--- config.mk ---
export PLATFORM = ihp-sg13g2
export DESIGN_NAME = memory_access_stage
export DESIGN_NICKNAME = d
export VERILOG_FILES = /design/src/rtl/core_pkg.sv /design/src/rtl/load_store_align.sv /design/src/rtl/memory_access_stage.sv
export SDC_FILE = /design/constraint.sdc
export NUM_CORES = 1
export LEC_CHECK = 0
export ABC_AREA = 0
export BUFFER_PORTS_ARGS = -buffer_cell sg13g2_buf_2
export CAP_MARGIN = 20
export CORE_MARGIN = 20
export CORE_UTILIZATION = 44
export CTS_CLUSTER_SIZE = 5
export DETAILED_ROUTE_END_ITERATION = 10
export PLACE_DENSITY_LB_ADDON = 0.25
export SLEW_MARGIN = 20
export SYNTH_ARGS = -nofsm -noshare
export SYNTH_HDL_FRONTEND = slang
export SYNTH_SLANG_ARGS = --single-unit
--- constraint.sdc ---
create_clock -name clk -period 1.2 [get_ports clk]
set_input_delay 0 -clock clk [delete_from_list [all_inputs] [get_ports clk]]
set_output_delay 0 -clock clk [all_outputs]
set_load 0.02 [all_outputs]
--- src/rtl/core_pkg.sv ---
// core_pkg: shared encodings for the RV32I memory stage.
package core_pkg;
   localparam logic [2:0] F3_B  = 3'b000;
   localparam logic [2:0] F3_H  = 3'b001;
   localparam logic [2:0] F3_W  = 3'b010;
   localparam logic [2:0] F3_BU = 3'b100;
   localparam logic [2:0] F3_HU = 3'b101;
   localparam logic [1:0] RESULT_SRC_MEM = 2'b01;
   typedef enum logic [1:0] {IDLE, WAIT_G, WAIT_R} mem_state_e;
endpackage

--- src/rtl/load_store_align.sv ---
// load_store_align: byte-lane enables, store shift, misalign detect, load extract/extend.
module load_store_align
   import core_pkg::*;
#(
   parameter int XLEN = 32
) (
   input  logic [2:0]      funct3,
   input  logic [1:0]      off,
   input  logic [XLEN-1:0] wdata,
   input  logic [XLEN-1:0] rdata,
   output logic [3:0]      be,
   output logic [XLEN-1:0] wdata_sh,
   output logic            misaligned,
   output logic [XLEN-1:0] rdata_ext
);
   logic [XLEN-1:0] rsh;
   assign misaligned = (funct3[1:0] == F3_H[1:0] && off[0]) || (funct3[1:0] == F3_W[1:0] && off != 2'b00);
   assign be = funct3[1:0] == F3_B[1:0] ? 4'b0001 << off :
               funct3[1:0] == F3_H[1:0] ? 4'b0011 << off : 4'b1111;
   assign wdata_sh = wdata << {off, 3'b000};
   assign rsh = rdata >> {off, 3'b000};
   assign rdata_ext = funct3 == F3_B  ? {{(XLEN-8){rsh[7]}}, rsh[7:0]} :
                      funct3 == F3_H  ? {{(XLEN-16){rsh[15]}}, rsh[15:0]} :
                      funct3 == F3_BU ? {{(XLEN-8){1'b0}}, rsh[7:0]} :
                      funct3 == F3_HU ? {{(XLEN-16){1'b0}}, rsh[15:0]} : rsh;
endmodule

--- src/rtl/memory_access_stage.sv ---
// memory_access_stage: RV32I MEM stage with req/gnt/rvalid data-memory handshake
// and the MEM/WB pipeline register.
module memory_access_stage
   import core_pkg::*;
#(
   parameter int XLEN    = 32,
   parameter int TIMEOUT = 255
) (
   input  logic            clk,
   input  logic            rst_n,
   input  logic            RegWriteM,
   input  logic            MemWriteM,
   input  logic [1:0]      ResultSrcM,
   input  logic [2:0]      funct3M,
   input  logic [4:0]      RdM,
   input  logic [XLEN-1:0] ALUResultM,
   input  logic [XLEN-1:0] WriteDataM,
   input  logic [XLEN-1:0] PCPlus4M,
   output logic            dmem_req,
   output logic            dmem_we,
   output logic [XLEN-1:0] dmem_addr,
   output logic [3:0]      dmem_be,
   output logic [XLEN-1:0] dmem_wdata,
   input  logic            dmem_gnt,
   input  logic            dmem_rvalid,
   input  logic [XLEN-1:0] dmem_rdata,
   output logic            StallM,
   output logic            ExcM,
   output logic            RegWriteW,
   output logic [1:0]      ResultSrcW,
   output logic [4:0]      RdW,
   output logic [XLEN-1:0] ALUResultW,
   output logic [XLEN-1:0] ReadDataW,
   output logic [XLEN-1:0] PCPlus4W
);
   localparam int CW = TIMEOUT > 1 ? $clog2(TIMEOUT + 1) : 1;
   mem_state_e      state_q, state_d;
   logic [CW-1:0]   cnt_q, cnt_d;
   logic            regwrite_q, regwrite_d;
   logic [1:0]      resultsrc_q, resultsrc_d;
   logic [4:0]      rd_q, rd_d;
   logic [XLEN-1:0] alu_q, alu_d, rdat_q, rdat_d, pc4_q, pc4_d, load_data;
   logic            is_load, is_mem, misaligned, timeout, req, gnt_hit, rv_hit, done, stall, exc, keep;
   assign is_load = ResultSrcM == RESULT_SRC_MEM;
   assign is_mem  = MemWriteM | is_load;
   load_store_align #(.XLEN(XLEN)) u_align (
      .funct3    (funct3M),
      .off       (ALUResultM[1:0]),
      .wdata     (WriteDataM),
      .rdata     (dmem_rdata),
      .be        (dmem_be),
      .wdata_sh  (dmem_wdata),
      .misaligned(misaligned),
      .rdata_ext (load_data)
   );
   // Timeout outranks a same-cycle gnt/rvalid: req is already dropped that cycle.
   assign timeout = TIMEOUT != 0 && state_q != IDLE && cnt_q == CW'(TIMEOUT);
   assign req     = state_q == IDLE ? is_mem & ~misaligned : state_q == WAIT_G && !timeout;
   assign gnt_hit = req & dmem_gnt;
   assign rv_hit  = state_q == WAIT_R && dmem_rvalid && !timeout;
   assign done    = gnt_hit & MemWriteM | rv_hit;
   assign stall   = (req | (state_q == WAIT_R && !timeout)) & ~done;
   assign exc     = (state_q == IDLE && is_mem && misaligned) | timeout;
   assign dmem_req  = req & rst_n;
   assign dmem_we   = req & MemWriteM & rst_n;
   assign dmem_addr = {ALUResultM[XLEN-1:2], 2'b00};
   assign StallM    = stall & rst_n;
   assign ExcM      = exc & rst_n;
   always_comb begin
      state_d     = timeout || done ? IDLE : gnt_hit ? WAIT_R : req ? WAIT_G : state_q;
      cnt_d       = state_q != IDLE && state_d != IDLE ? cnt_q + CW'(1) : '0;
      keep        = ~stall & ~exc;
      regwrite_d  = keep & RegWriteM;
      resultsrc_d = keep ? ResultSrcM : '0;
      rd_d        = keep ? RdM : '0;
      alu_d       = keep ? ALUResultM : '0;
      rdat_d      = keep && is_load ? load_data : '0;
      pc4_d       = keep ? PCPlus4M : '0;
   end
   always_ff @(posedge clk or negedge rst_n) begin
      if (!rst_n) begin
         state_q     <= IDLE;
         cnt_q       <= '0;
         regwrite_q  <= 1'b0;
         resultsrc_q <= '0;
         rd_q        <= '0;
         alu_q       <= '0;
         rdat_q      <= '0;
         pc4_q       <= '0;
      end else begin
         state_q     <= state_d;
         cnt_q       <= cnt_d;
         regwrite_q  <= regwrite_d;
         resultsrc_q <= resultsrc_d;
         rd_q        <= rd_d;
         alu_q       <= alu_d;
         rdat_q      <= rdat_d;
         pc4_q       <= pc4_d;
      end
   end
   assign RegWriteW  = regwrite_q;
   assign ResultSrcW = resultsrc_q;
   assign RdW        = rd_q;
   assign ALUResultW = alu_q;
   assign ReadDataW  = rdat_q;
   assign PCPlus4W   = pc4_q;
endmodule
==> results of run 1 <==
-- metrics by stage --
| stage | hold WS, ps | setup slack (ps) | cells | instance area, um^2 |
|---|---|---|---|---|
| after floorplan | 81.2 | -28.8 | 612 | 10800 |
| after global placement | 146 | -132 | 973 | 13900 |
| after detailed placement | 148 | -164 | 973 | 13900 |
| after CTS | 8.33 | -312 | 1165 | 18300 |
| after global routing | 15.2 | -428 | 1166 | 18600 |
| final | 13.7 | -326 | 1166 | 18600 |
-- final cells by class --
type	count	area share, %
Clock buffer	49	8.11
Inverter	6	0.205
Sequential cell	114	30.1
Tie cell	2	0.0782
Timing Repair Buffer	570	37.1
Multi-Input combinational cell	411	23.9
Clock inverter	14	0.411
-- layer usage --
metal	share of wire, %	wire length, um	global-route usage (%)	up-vias
Metal5	0.14	58	0	-
Metal4	5.8	2320	0.938	10
Metal3	40	15800	18.3	282
Metal2	55	21800	35.1	3213
Metal1	-	-	-	3164
-- cell families (layout without fill, tap and decap cells) --
logic type / Yosys count / after routing / synth area share [%]
xor gates and xnor gates: 8 / 8 / 1.08
muxes: 32 / 32 / 6.49
AOI/OAI and AO/OA: 77 / 77 / 6.79
and+or+nand+nor: 294 / 294 / 23.7
other: 1 / 2 / 0.0672
DFF: 114 / 114 / 51.7
buffers and inverters: 85 / 639 / 10.1
-- critical path, delay by kind of cell, from the launching register on --
family	cells	cell delay, ps
AOI/OAI and AO/OA	3	340
buffers and inverters	4	350
DFF	1	180
and+or+nand+nor	2	290
-- cells in the mapped netlist --
| cell type | number |
|---|---|
| dfrbpq_1 | 114 |
| nand2_1 | 99 |
| nor2_1 | 65 |
| nor2_2 | 52 |
| buf_1 | 47 |
| a21oi_1 | 35 |
| o21ai_1 | 29 |
| and2_1 | 26 |
| mux2_1 | 26 |
| nor3_1 | 16 |
| buf_2 | 13 |
| nand3_1 | 12 |
| a22oi_1 | 9 |
| buf_16 | 8 |
| buf_8 | 8 |
| mux4_1 | 6 |
| inv_1 | 5 |
| xor2_1 | 5 |
| and4_1 | 4 |
| nand2b_1 | 4 |
| nor4_2 | 4 |
| buf_4 | 3 |
| nor2b_1 | 3 |
| nor4_1 | 3 |
| xnor2_1 | 3 |
| a21o_1 | 2 |
| a221oi_1 | 2 |
| nand3b_1 | 2 |
| or2_2 | 2 |
| inv_4 | 1 |
| nand2_2 | 1 |
| nand2b_2 | 1 |
| tielo | 1 |
-- layout by cell type, fill, tap and decap left out, types with 26 or more instances in the layout --
cell type	netlist	final
buf_16	8	36
dfrbpq_1	114	111
buf_8	8	58
buf_2	13	332
a21oi_1	35	35
nor2_2	52	73
o21ai_1	29	29
mux2_1	26	26
nor2_1	65	44
buf_1	47	84
nand2_2	1	50
dlygate4sd3_1	0	103
nand2_1	99	50
-- worst paths after layout --
check	from	endpoint	slack, ps
worst max-delay path	cnt_q[2]	StallM	-330
worst min-delay path	ResultSrcM[0]	ReadDataW[23]	10
worst max register to register	cnt_q[2]	ReadDataW[2]	-320
worst min register to register	cnt_q[0]	cnt_q[0]	370
max in group asynchronous	rst_n	ReadDataW[30]	340
min in group asynchronous	rst_n	PCPlus4W[24]	320
-- state kept, by name, indices dropped and copies added (netlist names) --
name,cells
RegWriteW,1
state_q,2
ResultSrcW,2
ReadDataW,32
ALUResultW,32
cnt_q,8
PCPlus4W,32
RdW,5
-- timing repair --
action,4_1_cts,5_1_grt
setup endpoints to repair,108,109
hold endpoints to repair,104,0
setup buffers,32,5
hold buffers,103,0
gates resized for setup,122,42
pin swaps,55,9
-- report_power, final --
| part | total [uW] | internal [uW] | switching (uW) |
|---|---|---|---|
| Combinational | 7560 | 3800 | 3760 |
| Sequential | 7310 | 7010 | 300 |
| Clock | 5740 | 3980 | 1750 |
| Total | 20600 | 14800 | 5820 |
==> qor.csv, run 1 <==
metric,value,unit
relSlewSlack,89.1,%
ir_drop,41000,uV
power.total,20600,uW
setup_viol,108,
violations,"fanout limit, setup timing",
worst_hold_path_type,in -> reg,
antenna_found_initial,0,
cts_max_level,5,
crit_path_max_incr_delay,190,ps
reg2reg_depth,13,
utilization,78.7,%
end_kind,output pin,
remaining_drc_errors,0,
grt_pass1_wl,55.9,mm
track_usage,13.1,%
grt_overflow_total,0,
crit_path_max_fanout,3,
grt_max_degree,17,
clockRootBuffer,buf_8,
cts_buffers,49,
timing.fmax,655,MHz
dr_total_vias,6669,
setup-tns-final,-20790,ps
fin_ws,-326,ps
dp_hpwl,24.3,mm
cts_sinks,114,
multi_input_area,4440,um^2
period_share,127,%
taps,0,
period_needed,1530,ps
critPathArrivalTime,1530,ps
syn_area_per_cell,17.7,um^2
clock_path_buffers,3,
p_per_area,1110,nW/um^2
area_growth,71.9,%
die_w,197,um
viasPerCell,5.72,
worstMarginPinSlew,274,ps
regArea,5590,um^2
ys_warn_count,1,
finalWirelength,40.0,mm
ios,320,
crit_path_cell_trace,and4_1 -> a21o_1 -> o21ai_1 -> a221oi_1 -> buf_2 -> buf_8 -> buf_16 -> and2_2 -> buf_8,
slew_viol_final,0,
rsz0062_at_grt,true,
required,1200,ps
status,"finished, violations left",
grt_pass1_vias,6707,
synth_cell_type_count,33,
yosysSeqAreaShare,51.7,%
die_area,38700,um^2
wl_per_cell,34.3,um
fillCellCount,841,
ys_ff_latch,114,
start_util,45.8,%
die_h,197,um
diodes,0,
min_path_cells,5,
yosys-top-cells-area,"dfrbpq_1, nand2_1, nor2_2, nor2_1, mux2_1",
synth.top_cell.area_share,51.7,%
design.core.area,23600,um^2
crit_slowest_cell,and4_1,
final_layout_size_suffix_gt1_share,49.4,%
clk_pin_slew,30,ps
tritoncts,done,
hold_violations,0,
final_nets,1298,
drv_cap,0,
synth_top_area_cell,dfrbpq_1,
fanout_violations,1,
clock_latency,370,ps
p_leak,0.543,uW
ant_nets,0,
synth_area,10800,um^2
skew,16.6,ps
row_count,40,
syn_inst,611,
start_kind,flop,
dr.first_iter.drc_count,519,
crit_top_cell,buf_8,
dr.pass1.iters,5,
worstSetupPathType,reg -> out,
routabilityCongestion,0.674,
port_buffers,317,
Note: power is estimated with default switching activity, not from simulation.
==> inputs of run 2 (changes only) <==
--- a/config.mk
+++ b/config.mk
@@ -9,9 +9,10 @@
 export BUFFER_PORTS_ARGS = -buffer_cell sg13g2_buf_2
 export CAP_MARGIN = 20
 export CORE_MARGIN = 20
-export CORE_UTILIZATION = 44
-export CTS_CLUSTER_SIZE = 5
+export CORE_UTILIZATION = 48
+export CTS_CLUSTER_SIZE = 4
 export DETAILED_ROUTE_END_ITERATION = 10
+export HOLD_SLACK_MARGIN = 0.12
 export PLACE_DENSITY_LB_ADDON = 0.25
 export SLEW_MARGIN = 20
 export SYNTH_ARGS = -nofsm -noshare
==> constraint.sdc (replaced) <==
create_clock -name clk -period 1.6 [get_ports clk]
set_input_delay 0 -clock clk [delete_from_list [all_inputs] [get_ports clk]]
set_output_delay 0 -clock clk [all_outputs]
set_load 0.02 [all_outputs]
==> run 2 against run 1 <==
The run still ends with fanout limit, setup timing unresolved. Clock skew is 7.6 ps lower. Non-clock buffer count fell by 15. Cell count down 1.3%. Largest power group is now sequential cells. Clock-buffer cell count is the same. Combinational power shrank 44%. Power fell by 32%. Worst setup slack improved by 330 ps. Register-to-register slack improved by 360 ps. Die area fell by 6.7%. Via count up 0.82%.
==> qor.csv, run 2 (synthesis gave the netlist of run 1 again) <==
metric,value,unit,change
final_cell_mix,"buf_2, dlygate4sd3_1, dfrbpq_1",,
clockRootBuffer,buf_8,,
viasPerCell,5.84,,+2.1%
skew,9.04,ps,-7.61 ps
crit_path_max_fanout,6,,+3
clock_path_buffers,3,,unchanged
dp_cells,940,,-3.4%
reg2reg_depth,9,,-4
reg2reg_to,ReadDataW[4],,
final_nets,1283,,-1.2%
dr_total_vias,6724,,+0.82%
die_area,36100,um^2,-6.7%
hold_violations,0,,unchanged
remaining_drc_errors,0,,unchanged
grt_pass1_wl,54.9,mm,-1.8%
crit_path_start,state_q[0],,
clock_latency,370,ps,about the same
r2r-start,state_q[0],,
dr.pass1.iters,5,,unchanged
post-place-ws,111,ps,+275 ps
setup-tns-final,-0.166,ps,+20790 ps
setup_viol,1,,-99%
hold_end,ReadDataW[15],,
wl_per_cell,33.7,um,-2.0%
routabilityCongestion,0.661,,-1.9%
slew_viol_final,0,,unchanged
dr.first_iter.drc_count,643,,+24%
final_layout_size_suffix_gt1_share,40.1,%,-9.3 points
period_share,100,%,
crit_slowest_cell,dfrbpq_1,,
rsz0062_at_grt,true,,
cp.buffers_inverters,4,,unchanged
die_h,190,um,-3.4%
grt_overflow_total,0,,unchanged
track_usage,13.9,%,+0.85 points
timing.fmax,625,MHz,
fanout_violations,1,,unchanged
fin_ws,-0.166,ps,+326 ps
worst_hold_path_type,in -> reg,,
worstMarginPinSlew,452,ps,+178 ps
grt_max_degree,17,,unchanged
period_needed,1600,ps,
critPathArrivalTime,1600,ps,+70 ps
start_kind,flop,,
fillCellCount,768,,-8.7%
worstSetupPathType,reg -> out,,
ir_drop,10400,uV,-75%
crit_path_cell_trace,or2_2 -> a21oi_1 -> nand2b_2 -> a221oi_1 -> buf_8 -> buf_16 -> buf_16 -> and2_1 -> buf_8,,
design.core.area,21500,um^2,-8.8%
min_path_cells,6,,+1
power.total,14000,uW,-32%
relSlewSlack,82.0,%,-7.1 points
ios,320,,unchanged
cts_sinks,114,,unchanged
end_kind,output pin,,
dp_hpwl,25.3,mm,+4.0%
cp_top_family,simple AND/OR/NAND/NOR gates,,
ant_nets,0,,unchanged
p_leak,0.458,uW,-16%
antenna_found_initial,0,,unchanged
port_buffers,317,,unchanged
crit_path_max_incr_delay,210,ps,+20 ps
required,1600,ps,+400 ps
die_w,190,um,-3.4%
status,"finished, violations left",,
grt_pass1_vias,6489,,-3.3%
clk_pin_slew,20,ps,about the same
area_growth,60.7,%,
cts_max_level,5,,unchanged
cts_buffers,49,,unchanged
r2r_slack,40,ps,+360 ps
min_from,ALUResultM[0],,
drv_cap,0,,unchanged
finalWirelength,38.7,mm,-3.2%
violations,"fanout limit, setup timing",,
final_common_cell,buf_2,,
diodes,0,,unchanged
taps,0,,unchanged
tritoncts,done,,
start_util,50.2,%,+4.4 points
final_cell_count_no_fill,1151,,-1.3%
p_per_area,806,nW/um^2,-27%
row_count,38,,-5.0%
-- run 2: changes by cell type in the layout (fill, tap and decap cells not counted), moves of 3 or more --
cell,before,now
nand2_1,50,99
nand2_2,50,1
dlygate4sd3_1,103,132
buf_8,58,36
nor2_1,44,65
nor2_2,73,52
buf_16,36,18
dfrbpq_1,111,106
dfrbpq_2,3,8
nor3_1,10,14
nor3_2,6,2
buf_4,6,3
-- run 2: tightest hold or removal path: stages --
cell and delay (ps):
buf_2 100, nor2b_1 60, a22oi_1 130, o21ai_1 100
nand3_1 60, nor2_2 30
-- run 2: metal layers --
metal	track usage [%]	routed length, um	vias to the layer above
Metal3	18.5	15100	383
Metal5	0	13	-
Metal4	1.36	2860	4
Metal2	38.4	20800	3201
Metal1	-	-	3136
-- run 2: metrics by stage --
step / area (um^2) / utilization, % / hold slack (ps)
after floorplan: 10800 / - / 81.2
after global placement: 13300 / 62.0 / 151
after detailed placement: 13300 / 62.0 / 151
after CTS: 17200 / 79.9 / 121
after global routing: 17300 / 80.6 / 156
final: 17300 / 80.6 / 156
-- run 2: how the worst max path moves through the flow --
stage / end / slack [ps] / cells past startpoint
2_1_floorplan: ReadDataW[10] / 360 / 9
3_3_place_gp: ALUResultW[11] / 170 / 8
3_5_place_dp: ALUResultW[5] / 110 / 8
4_1_cts: StallM / -20 / 9
5_1_grt: StallM / -90 / 9
6_report: StallM / -0.2 / 9
-- run 2: area by class of cell --
cell class              count  area [um^2]  share of cell area (%)
clock buffers              49         1500                    8.67
clock inverters            14         76.2                   0.439
inverters                   6         38.1                   0.220
multi-input cells         411         4140                    23.9
flip-flops and latches    114         5600                    32.3
tie cells                   2         14.5                  0.0837
repair buffers            555         5970                    34.4
-- run 2: where the power goes --
part,total [uW],switching (uW),internal (uW)
sequential,5510,249,5260
combinational,4270,2450,1820
clock,4200,1210,2980
-- run 2: timing repair --
| item | CTS | global route |
|---|---|---|
| cloned | 0 | 0 |
| hold buffers | 132 | 0 |
| setup buffers | 2 | 14 |
| endpoints found under the setup margin | 1 | 51 |
| hold endpoints to repair | 114 | 0 |
| resized for setup | 16 | 10 |
| pin swaps | 3 | 5 |
